## config.mk

```make
export PLATFORM = ihp-sg13g2
export DESIGN_NAME = ipu_array_divider_pipe
export DESIGN_NICKNAME = d
export VERILOG_FILES = /design/src/rtl/ipu_array_divider_pkg.sv /design/src/rtl/ipu_array_divider_row.sv /design/src/rtl/ipu_array_divider_pipe.sv
export SDC_FILE = /design/constraint.sdc
export NUM_CORES = 1
export LEC_CHECK = 0
export ABC_AREA = 1
export BUFFER_PORTS_ARGS = -buffer_cell sg13g2_buf_2
export CAP_MARGIN = 20
export CORE_ASPECT_RATIO = 0.75
export CORE_MARGIN = 20
export CORE_UTILIZATION = 45
export CTS_BUF_LIST = sg13g2_buf_8
export CTS_CLUSTER_SIZE = 5
export DETAILED_ROUTE_END_ITERATION = 12
export MAX_ROUTING_LAYER = Metal4
export PLACE_DENSITY = 0.64
export SETUP_SLACK_MARGIN = 0.05
export SYNTH_ARGS = -nofsm -noshare
export SYNTH_HDL_FRONTEND = slang
export SYNTH_SLANG_ARGS = --single-unit
```

## constraint.sdc

```tcl
create_clock -name clk -period 3.2 [get_ports clk]
set_input_delay 0 -clock clk [delete_from_list [all_inputs] [get_ports clk]]
set_output_delay 0 -clock clk [all_outputs]
set_load 0.02 [all_outputs]
```

## src/rtl/ipu_array_divider_pkg.sv

```systemverilog
// Shared widths, record types and the restoring-division step for the IPU array divider.
// The pipeline top declares its own stage record with its actual parameter widths.
package ipu_array_divider_pkg;

    localparam int IPU_DIV_A_WIDTH = 8;
    localparam int IPU_DIV_B_WIDTH = 8;

    // Per-stage contents: divisor, partial remainder, and the remaining dividend bits
    // merged with the quotient bits produced so far.
    typedef struct packed {
        logic                       valid;
        logic [IPU_DIV_B_WIDTH-1:0] divisor;
        logic [IPU_DIV_B_WIDTH-1:0] rem;
        logic [IPU_DIV_A_WIDTH-1:0] dq;
    } div_stage_t;

    typedef struct packed {
        logic [IPU_DIV_A_WIDTH-1:0] q;
        logic [IPU_DIV_B_WIDTH-1:0] r;
    } div_result_t;

    // Returns {new_rem, qbit}.
    function automatic logic [IPU_DIV_B_WIDTH:0] div_step(
        input logic [IPU_DIV_B_WIDTH-1:0] rem,
        input logic                       dbit,
        input logic [IPU_DIV_B_WIDTH-1:0] b
    );
        logic [IPU_DIV_B_WIDTH:0] shifted;
        shifted = {rem, dbit};
        if (shifted >= {1'b0, b}) begin
            return {shifted[IPU_DIV_B_WIDTH-1:0] - b, 1'b1};
        end
        return {shifted[IPU_DIV_B_WIDTH-1:0], 1'b0};
    endfunction

endpackage

```

## src/rtl/ipu_array_divider_row.sv

```systemverilog
// One combinational restoring-division row: shift in a dividend bit, subtract the
// divisor when it fits, and report the resulting quotient bit.
module ipu_array_divider_row #(
    parameter int B_WIDTH = 8
) (
    input  logic [B_WIDTH-1:0] rem_i,
    input  logic               dbit_i,
    input  logic [B_WIDTH-1:0] b_i,
    output logic [B_WIDTH-1:0] rem_o,
    output logic               qbit_o
);

    logic [B_WIDTH:0] shifted;

    assign shifted = {rem_i, dbit_i};
    assign qbit_o  = (shifted >= {1'b0, b_i});

    // When the subtraction happens the result is below b, so the carry-out bit can be dropped.
    assign rem_o = qbit_o ? (shifted[B_WIDTH-1:0] - b_i) : shifted[B_WIDTH-1:0];

endmodule

```

## src/rtl/ipu_array_divider_pipe.sv

```systemverilog
// Pipelined unsigned restoring divider: one row and one register stage per quotient bit,
// valid/ready on both sides with per-stage ready so bubbles collapse under backpressure.
module ipu_array_divider_pipe
    import ipu_array_divider_pkg::*;
#(
    parameter int A_WIDTH = IPU_DIV_A_WIDTH,
    parameter int B_WIDTH = IPU_DIV_B_WIDTH
) (
    input  logic               clk,
    input  logic               nreset,
    input  logic               clr,
    input  logic               in_valid,
    output logic               in_ready,
    input  logic [A_WIDTH-1:0] a,
    input  logic [B_WIDTH-1:0] b,
    output logic               out_valid,
    input  logic               out_ready,
    output logic [A_WIDTH-1:0] q,
    output logic [B_WIDTH-1:0] r
);

    // The last stage never passes its divisor on, so only the first A_WIDTH-1 stages keep one.
    localparam int DVS_N = (A_WIDTH > 1) ? A_WIDTH - 1 : 1;

    typedef struct packed {
        logic               valid;
        logic [B_WIDTH-1:0] rem;
        logic [A_WIDTH-1:0] dq;
    } stage_t;

    stage_t             stage_q [A_WIDTH];
    stage_t             stage_d [A_WIDTH];
    logic [B_WIDTH-1:0] dvs_q   [DVS_N];
    logic [A_WIDTH:0]   ready;

    logic [B_WIDTH-1:0] row_rem_in  [A_WIDTH];
    logic [A_WIDTH-1:0] row_dq_in   [A_WIDTH];
    logic [B_WIDTH-1:0] row_b       [A_WIDTH];
    logic [B_WIDTH-1:0] row_rem_out [A_WIDTH];
    logic [A_WIDTH-1:0] row_valid_in;
    logic [A_WIDTH-1:0] row_qbit;

    always_comb begin
        ready[A_WIDTH] = out_ready;
        for (int k = A_WIDTH - 1; k >= 0; k--) begin
            ready[k] = ~stage_q[k].valid | ready[k+1];
        end
    end

    assign in_ready = ready[0] & ~clr;

    // Stage 0 works straight from the inputs; later stages from their predecessor's registers.
    always_comb begin
        row_rem_in[0]   = '0;
        row_dq_in[0]    = a;
        row_b[0]        = b;
        row_valid_in[0] = in_valid;
        for (int k = 1; k < A_WIDTH; k++) begin
            row_rem_in[k]   = stage_q[k-1].rem;
            row_dq_in[k]    = stage_q[k-1].dq;
            row_b[k]        = dvs_q[k-1];
            row_valid_in[k] = stage_q[k-1].valid;
        end
    end

    for (genvar k = 0; k < A_WIDTH; k++) begin : g_row
        ipu_array_divider_row #(
            .B_WIDTH (B_WIDTH)
        ) u_row (
            .rem_i  (row_rem_in[k]),
            .dbit_i (row_dq_in[k][A_WIDTH-1]),
            .b_i    (row_b[k]),
            .rem_o  (row_rem_out[k]),
            .qbit_o (row_qbit[k])
        );
    end

    // Consumed dividend MSB falls off the top while the new quotient bit enters at the bottom.
    always_comb begin
        for (int k = 0; k < A_WIDTH; k++) begin
            stage_d[k].valid = row_valid_in[k];
            stage_d[k].rem   = row_rem_out[k];
            stage_d[k].dq    = A_WIDTH'({row_dq_in[k], row_qbit[k]});
        end
    end

    always_ff @(posedge clk or negedge nreset) begin
        if (!nreset) begin
            for (int k = 0; k < A_WIDTH; k++) begin
                stage_q[k] <= '0;
            end
            for (int j = 0; j < DVS_N; j++) begin
                dvs_q[j] <= '0;
            end
        end else if (clr) begin
            for (int k = 0; k < A_WIDTH; k++) begin
                stage_q[k].valid <= 1'b0;
            end
        end else begin
            for (int k = 0; k < A_WIDTH; k++) begin
                if (ready[k]) begin
                    stage_q[k] <= stage_d[k];
                end
            end
            for (int k = 0; k < A_WIDTH - 1; k++) begin
                if (ready[k]) begin
                    dvs_q[k] <= row_b[k];
                end
            end
        end
    end

    assign out_valid = stage_q[A_WIDTH-1].valid;
    assign q         = stage_q[A_WIDTH-1].dq;
    assign r         = stage_q[A_WIDTH-1].rem;

endmodule

```

==> results of run 1 <==
routing by layer:
metal	global-route usage [%]	wire length [um]	vias to the layer above
Metal5	-	0	-
Metal4	0.0244	157	0
Metal3	11.6	12400	37
Metal2	14.9	13200	2854
Metal1	-	-	3712
cells by family after synthesis:
kind of cell           share of synthesized area (%)
AO/OA/AOI/OAI                                   9.99
multiplexers                                    4.32
AND/OR/NAND/NOR                                 19.9
buffers and inverters                           7.29
XOR/XNOR                                        4.58
flip-flops                                      53.9
final cells by class:
cell class / count / area [um^2]
clock buffer: 49 / 1160
clock inverter: 7 / 38.1
fill: 2013 / 17500
inverter: 115 / 729
multi-input combinational: 674 / 6510
sequential: 185 / 9060
timing repair buffer: 134 / 1240
path summary, 6_finish.rpt:
path                                 from        endpoint  slack [ns]  cells after the start
setup reg to reg                out_valid  row_rem_in[48]        1.34                     19
hold reg to reg            row_rem_in[47]  row_rem_in[47]        0.28                      1
min in group asynchronous          nreset       dvs_q[23]        0.33                      2
setup / recovery                out_valid  row_rem_in[48]        1.34                     19
max in group asynchronous          nreset       dvs_q[48]        1.85                      6
hold / removal                        clr       out_valid        0.24                      3
worst min-delay path: cells and delay by family:
kind / cells / cell delay (ns)
AOI/OAI and AO/OA: 1 / 0.05
buffers and inverters: 2 / 0.47
registers in the layout, summed over array words and instances, names as in the netlist:
register	count
row_dq_in	56
row_rem_in	49
out_valid	1
r	8
dvs_q	56
row_valid_in	7
q	8
cells in the mapped netlist, drive strengths merged:
| cell type | number |
|---|---|
| dfrbpq | 185 |
| buf | 39 |
| nand2 | 219 |
| a22oi | 8 |
| a21o | 2 |
| and2 | 1 |
| nand2b | 16 |
| nand4 | 4 |
| xnor2 | 52 |
| or2 | 13 |
| mux2 | 40 |
| nand3b | 8 |
| a21oi | 93 |
| inv | 115 |
| nor4 | 2 |
| nand3 | 42 |
| xor2 | 1 |
| nor3 | 1 |
| nor2 | 90 |
| nor2b | 3 |
| o21ai | 79 |
where the power goes:
group	switching (uW)	internal, uW
logic	819	643
clock network	656	1130
registers	227	3700
total	1700	5480
metrics by stage:
| stage | hold slack, ns | power, uW | setup slack, ns |
|---|---|---|---|
| floorplan | 0.0970 | 5090 | 1.84 |
| global placement | 0.178 | 5370 | 1.46 |
| detailed placement | 0.186 | 5410 | 1.42 |
| CTS | 0.221 | 7220 | 1.34 |
| global route | 0.229 | 7540 | 1.12 |
| finish | 0.243 | 7180 | 1.34 |
repair_timing:
action	4_1_cts	5_1_grt
endpoints found under the setup margin	0	0
setup buffers	0	0
hold endpoints to repair	25	0
hold buffers	22	0
==> impl_metrics.json, run 1 <==
{
  "period_needed_ns": 1.86,
  "drt_iter0_drc": 174,
  "slowest_stage": "dlygate4sd3_1",
  "crit_type": "reg2reg",
  "root_buffer": "buf_8",
  "dpl.cell_count": 1086,
  "grt_pass1_wl_um": 43400,
  "die-area_um2": 54600,
  "grt_max_degree": 17,
  "clkSinkCount": 185,
  "skew_ns": 0.00722,
  "power.leakage_uw": 1.21,
  "crit_top_cell": "nor2_2",
  "synthCells": 1013,
  "drv_fanout": 1,
  "nets": 1180,
  "avgSynthCellArea_um2": 16.6,
  "end_kind": "flop",
  "cp_slowest_stage_delay_ns": 0.38,
  "cts_resized": 0,
  "path_buf_inv": 8,
  "final_common_cell": "dfrbpq_1",
  "antenna_found_initial": 0,
  "cp.required_ns": 3.39,
  "insertedDiodeCount": 0,
  "drt.antenna.violating_nets": 0,
  "tns_ns": 0,
  "cp.arrival_ns": 2.05,
  "syn_area_um2": 16800,
  "clock_latency_ns": 0.31,
  "syn_nets": 1034,
  "vias_per_cell": 5.67,
  "gp_congestion": 0.581,
  "synthTopCellsByArea": "dfrbpq_1 (54%), nand2_1 (7.0%), a21oi_1 (5.0%)",
  "overflow": 0,
  "yosysSeqAreaShare_pct": 53.9,
  "wl_per_cell_um": 22.1,
  "drc": 0,
  "violations": "max-fanout violations",
  "worst_setup_path_start_kind": "flop",
  "powerDensity_nw_per_um2": 383,
  "most-common-layout-cells": "dfrbpq_1 (185), nand2_1 (161), inv_1 (104)",
  "hpwlAfterDp_um": 19400,
  "pin_count": 39,
  "synth_top_cell_area_share_pct": 53.9,
  "cp_top_family": "buffers and inverters",
  "drive_above_1_share_pct": 14.9,
  "die_height_um": 207,
  "die_x_um": 263,
  "coreArea_um2": 36200,
  "nWellTaps": 0,
  "yosys_warnings": 1,
  "finalHoldViolations": 0,
  "instances_no_fill": 1164,
  "firstDrtPassIters": 4,
  "synth_top_cell_by_area": "dfrbpq_1",
  "dr_total_vias": 6603,
  "slew_viol_final": 0,
  "area_growth_pct": 11.6,
  "max-vdd-ir-drop_mv": 13.5,
  "final_cell_area_um2": 18700,
  "port_buffers": 38,
  "placed_area_um2": 17200,
  "finalCoreUtilization_pct": 51.8,
  "critPathMaxFanout": 8,
  "relSlewSlack_pct": 82.8,
  "wirelength_um": 25800,
  "crit_path_cell_trace": "nand2b_2, nor2_2, inv_2, nor2_2, inv_2, nor2_2, inv_2, nor2_2, inv_2, nor2_2, inv_2, nor2_2, nand2_2, nand2_2, buf_1, inv_1, nand3_1, dlygate4sd3_1, o21ai_1",
  "status": "finished with violations",
  "tightest_slew_ns": 0.432,
  "ys_ff_latch": 185,
  "grt_pass1_vias": 7330,
  "setup_viol": 0,
  "path_clk_slew_ns": 0.03,
  "min_path_type": "in2reg",
  "grt_util_all_layers_pct": 9.09,
  "cts_max_path_buffers": 3,
  "htree_levels": 5,
  "rsz0062_at_grt": "false",
  "drv_cap": 0,
  "synth.distinct_cells": 32,
  "fp-row-count": 43,
  "fin_crit_sh_pct": 58.3,
  "initial_utilization_pct": 46.4,
  "cts_buffers": 49,
  "cts_tree": "done",
  "fmax_mhz": 536
}
(Power assumes the default switching activity.)
==> run 2: changes to the inputs <==
--- a/config.mk
+++ b/config.mk
@@ -15,7 +15,7 @@
 export CTS_CLUSTER_SIZE = 5
 export DETAILED_ROUTE_END_ITERATION = 12
 export MAX_ROUTING_LAYER = Metal4
-export PLACE_DENSITY = 0.64
+export PLACE_DENSITY = 0.67
 export SETUP_SLACK_MARGIN = 0.05
 export SYNTH_ARGS = -nofsm -noshare
 export SYNTH_HDL_FRONTEND = slang
==> constraint.sdc (replaced) <==
create_clock -name clk -period 1.7 [get_ports clk]
set_input_delay 0 -clock clk [delete_from_list [all_inputs] [get_ports clk]]
set_output_delay 0 -clock clk [all_outputs]
set_load 0.02 [all_outputs]
==> run 2 against run 1 <==
Wire length is 0.76% higher. The flow still finishes with violations (max-fanout violations). Hold slack worse by 0.16 ns. Power is 91% higher. Largest power group unchanged. Largest cell class unchanged.
==> impl_metrics.json, run 2 (synthesis results as in run 1) <==
{
  "path_clk_slew_ns": 0.03,
  "period_needed_ns": 1.56,
  "cts_tree": "done",
  "slew_viol_final": 0,
  "rrSetupSlack_ns": 0.14,
  "grt_pass1_vias": 7216,
  "initial_utilization_pct": 46.4,
  "coreArea_um2": 36200,
  "fin_crit_sh_pct": 91.6,
  "dr_total_vias": 6841,
  "overflow": 0,
  "wirelength_um": 26000,
  "antenna_found_initial": 0,
  "clkSinkCount": 185,
  "area_growth_pct": 14.8,
  "end_kind": "flop",
  "powerDensity_nw_per_um2": 711,
  "cp.arrival_ns": 1.75,
  "cts_buffers": 49,
  "die-area_um2": 54600,
  "drive_above_1_share_pct": 18.4,
  "tightest_slew_ns": 0.355,
  "skew_ns": 0.00946,
  "relSlewSlack_pct": 85.8,
  "vias_per_cell": 5.68,
  "min_path_type": "in2async",
  "finalHoldViolations": 0,
  "nWellTaps": 0,
  "fmax_mhz": 642,
  "clock_latency_ns": 0.31,
  "fp-row-count": 43,
  "wl_per_cell_um": 21.6,
  "gp_congestion": 0.576,
  "grt_util_all_layers_pct": 8.97,
  "violations": "max-fanout violations",
  "port_buffers": 38,
  "grt_max_degree": 17,
  "rsz0062_at_grt": "true",
  "power_uw": 13700,
  "drc": 0,
  "drv_cap": 0,
  "cts_max_path_buffers": 3,
  "power.leakage_uw": 1.18,
  "insertedDiodeCount": 0,
  "worst_setup_path_start_kind": "flop",
  "nets": 1220,
  "pin_count": 39,
  "crit_type": "reg2reg",
  "critPathMaxFanout": 7,
  "max-vdd-ir-drop_mv": 26.6,
  "htree_levels": 5,
  "cp.required_ns": 1.89,
  "drt_iter0_drc": 230,
  "drt.antenna.violating_nets": 0,
  "setup_viol": 0,
  "drv_fanout": 1,
  "die_x_um": 263,
  "root_buffer": "buf_8",
  "die_height_um": 207,
  "most-common-layout-cells": "dfrbpq_1 (177), nand2_1 (157), inv_1 (102)",
  "hpwlAfterDp_um": 19300,
  "finalCoreUtilization_pct": 53.3,
  "final_common_cell": "dfrbpq_1",
  "status": "finished with violations",
  "tns_ns": 0,
  "firstDrtPassIters": 4,
  "grt_pass1_wl_um": 42800
}
run 2: cell count changes in the layout (fill, tap and decap cells not counted), sizes merged:
cell	previous run	this run
buf	161	203
dlygate4sd3	22	20
run 2: worst max-delay path: stages, from the launching register on:
cell and delay, ns:
dfrbpq_2 0.19, nand2b_2 0.07, nor2_2 0.08, inv_2 0.04
nor2_2 0.07, inv_2 0.04, nor2_2 0.08, inv_2 0.04
nor2_2 0.07, inv_2 0.04, nor2_2 0.07, inv_2 0.04
nor2_2 0.08, nand2_2 0.07, nand2_2 0.07, buf_8 0.10
buf_4 0.12, mux2_1 0.17
run 2: per-stage QoR:
stage          instances  hold slack [ns]  instance area, um^2  worst slack [ns]
2_1_floorplan       1013           0.0970                16800             0.336
3_3_place_gp        1101            0.158                17400             0.136
3_5_place_dp        1101            0.162                17400             0.121
4_1_cts             1178           0.0853                19000            0.0705
5_1_grt             1204           0.0923                19300          -0.00431
6_report            1204           0.0803                19300             0.142
run 2: power by group:
part           switching, uW  internal [uW]
Clock                   1260           2120
Sequential               425           6980
Combinational           1590           1340
run 2: cell type report:
cell class	instances	area, um^2
clock buffer	49	1160
clock inverter	7	38.1
sequential	185	9080
timing repair buffer	174	1730
multi-input combinational	674	6540
inverter	115	744
fill	2007	16900
run 2: worst paths after layout:
check                               start              to  cells past startpoint
max in group asynchronous          nreset            q[3]                      4
min                                nreset       dvs_q[31]                      2
min reg2reg                row_rem_in[47]  row_rem_in[47]                      1
max                             out_valid   row_dq_in[53]                     17
max reg2reg                     out_valid   row_dq_in[53]                     17
min in group clk                      clr       out_valid                      3
run 2: timing repair:
item	in CTS	in global routing
gates resized for setup	2	28
setup buffers	1	26
hold buffers	20	0
cloned	0	0
hold endpoints to repair	20	0
pin swaps	0	15
endpoints found under the setup margin	1	51
run 2: metal layers:
metal,global-route usage (%),vias to the layer above,wire (um)
Metal1,-,3789,-
Metal2,14.5,3016,13000
Metal3,11.6,36,12800
Metal5,-,-,0
Metal4,0,0,182
==> run 3: changes to the inputs <==
--- a/config.mk
+++ b/config.mk
@@ -16,7 +16,7 @@
 export DETAILED_ROUTE_END_ITERATION = 12
 export MAX_ROUTING_LAYER = Metal4
 export PLACE_DENSITY = 0.67
-export SETUP_SLACK_MARGIN = 0.05
+export SETUP_SLACK_MARGIN = 0.4
 export SYNTH_ARGS = -nofsm -noshare
 export SYNTH_HDL_FRONTEND = slang
 export SYNTH_SLANG_ARGS = --single-unit
==> run 3 against run 2 <==
The flow finishes with violations (max-fanout violations, negative setup slack). Via count up 34%. Critical path depth up 2. Count of clock-buffer cells in the layout unchanged. Hold slack worse by 0.062 ns. First-iteration DRC count up 110%. Cell count up 33%. Largest cell class unchanged.
==> impl_metrics.json, run 3 (synthesis results as in run 1) <==
{
  "status": "finished with violations",
  "violations": "max-fanout violations, negative setup slack",
  "drt.antenna.violating_nets": 0,
  "fp-row-count": 43,
  "fin_crit_sh_pct": 102,
  "nets": 1620,
  "die_x_um": 263,
  "die_height_um": 207,
  "power_uw": 16100,
  "dr_total_vias": 9136,
  "fill_cells": 1667,
  "grt_pass1_vias": 8833,
  "tightest_slew_ns": 0.353,
  "drv_fanout": 1,
  "die-area_um2": 54600,
  "worst_setup_path_start_kind": "flop",
  "relSlewSlack_pct": 85.9,
  "rrSetupSlack_ns": -0.03,
  "crit_type": "reg2reg",
  "antenna_found_initial": 0,
  "fmax_mhz": 577,
  "drc": 0,
  "pin_count": 39,
  "instances_no_fill": 1604,
  "clkSinkCount": 185,
  "grt_pass1_wl_um": 56000,
  "nWellTaps": 0,
  "root_buffer": "buf_8",
  "period_needed_ns": 1.73,
  "cts_max_path_buffers": 3,
  "worst_slack_ns": -0.0329,
  "cts_tree": "done",
  "critPathMaxFanout": 2,
  "max-vdd-ir-drop_mv": 26.8,
  "port_buffers": 38,
  "path_clk_slew_ns": 0.03,
  "hpwlAfterDp_um": 20100,
  "insertedDiodeCount": 0,
  "initial_utilization_pct": 46.4,
  "overflow": 0,
  "dpl.cell_count": 1103,
  "grt_max_degree": 17,
  "cp.arrival_ns": 1.90,
  "drive_above_1_share_pct": 28.5,
  "powerDensity_nw_per_um2": 682,
  "finalHoldViolations": 0,
  "wirelength_um": 38900,
  "final_common_cell": "buf_1",
  "drt_iter0_drc": 489,
  "area_growth_pct": 40.6,
  "slew_viol_final": 0,
  "htree_levels": 5,
  "grt_util_all_layers_pct": 11.9,
  "cp.required_ns": 1.87,
  "firstDrtPassIters": 5,
  "clock_latency_ns": 0.31,
  "rsz0062_at_grt": "true",
  "most-common-layout-cells": "buf_1 (368), dfrbpq_1 (165), buf_2 (144)",
  "vias_per_cell": 5.70,
  "coreArea_um2": 36200,
  "gp_congestion": 0.575,
  "power.leakage_uw": 0.997,
  "setup_viol": 2,
  "end_kind": "flop",
  "min_path_type": "in2reg",
  "drv_cap": 0,
  "cts_buffers": 49,
  "wl_per_cell_um": 24.2,
  "skew_ns": 0.00919
}
[run 3: changes by cell type in the layout (fill, tap and decap cells not counted), sizes merged]
cell / change
dlygate4sd3: -2
buf: +402
[run 3: power by group]
| group | total, uW | switching [uW] | internal (uW) |
|---|---|---|---|
| Clock | 3460 | 1340 | 2120 |
| Sequential | 7460 | 470 | 6990 |
| Combinational | 5190 | 2550 | 2640 |
[run 3: critical path, stage by stage (launching register included)]
cell      delay, ns
dfrbpq_2       0.19
xnor2_1        0.10
buf_1          0.09
nand2_2        0.04
nand2_2        0.06
nand2_2        0.04
nand2_2        0.06
nand2_2        0.05
buf_1          0.07
buf_1          0.06
buf_1          0.06
buf_1          0.07
buf_1          0.07
buf_1          0.06
buf_1          0.06
buf_1          0.07
buf_1          0.08
buf_2          0.08
nand3b_1       0.12
a21oi_1        0.14
[run 3: worst paths after layout]
| path | cells past startpoint | from | to |
|---|---|---|---|
| setup / recovery | 19 | row_rem_in[24] | row_rem_in[19] |
| hold / removal | 4 | clr | dvs_q[31] |
| setup reg to reg | 19 | row_rem_in[24] | row_rem_in[19] |
| hold reg to reg | 1 | row_rem_in[47] | row_rem_in[47] |
| max in group asynchronous | 4 | nreset | row_dq_in[43] |
| min in group asynchronous | 2 | nreset | row_dq_in[0] |
[run 3: through the flow]
stage	hold WS (ns)	utilization [%]	TNS, ns	setup slack [ns]	area [um^2]
2_1_floorplan	0.0970	-	0	0.372	16800
3_3_place_gp	0.176	48.2	0	0.149	17400
3_5_place_dp	0.181	48.2	0	0.120	17400
4_1_cts	0.0424	61.9	0	0.156	22400
5_1_grt	0.0215	65.2	-0.840	-0.124	23600
6_report	0.0184	65.2	-0.0398	-0.0329	23600
[run 3: metal layers]
| layer | wire length [um] | global-route usage (%) |
|---|---|---|
| Metal4 | 2610 | 0.341 |
| Metal5 | 0 | - |
| Metal3 | 15400 | 12.8 |
| Metal2 | 20900 | 22.3 |
[run 3: final cells by class]
class | instances | area, um^2 | share of cell area (%)
repair buffers | 574 | 5540 | 23.5
multi-input cells | 674 | 7010 | 29.7
flip-flops and latches | 185 | 9100 | 38.5
clock inverters | 7 | 38.1 | 0.161
clock buffers | 49 | 1160 | 4.89
inverters | 115 | 775 | 3.28
[run 3: repair_timing]
| action | CTS | global route |
|---|---|---|
| pin swaps | 50 | 67 |
| resized for setup | 119 | 191 |
| hold buffers | 18 | 0 |
| hold endpoints to repair | 21 | 0 |
| endpoints found under the setup margin | 116 | 153 |
| setup buffers | 392 | 35 |
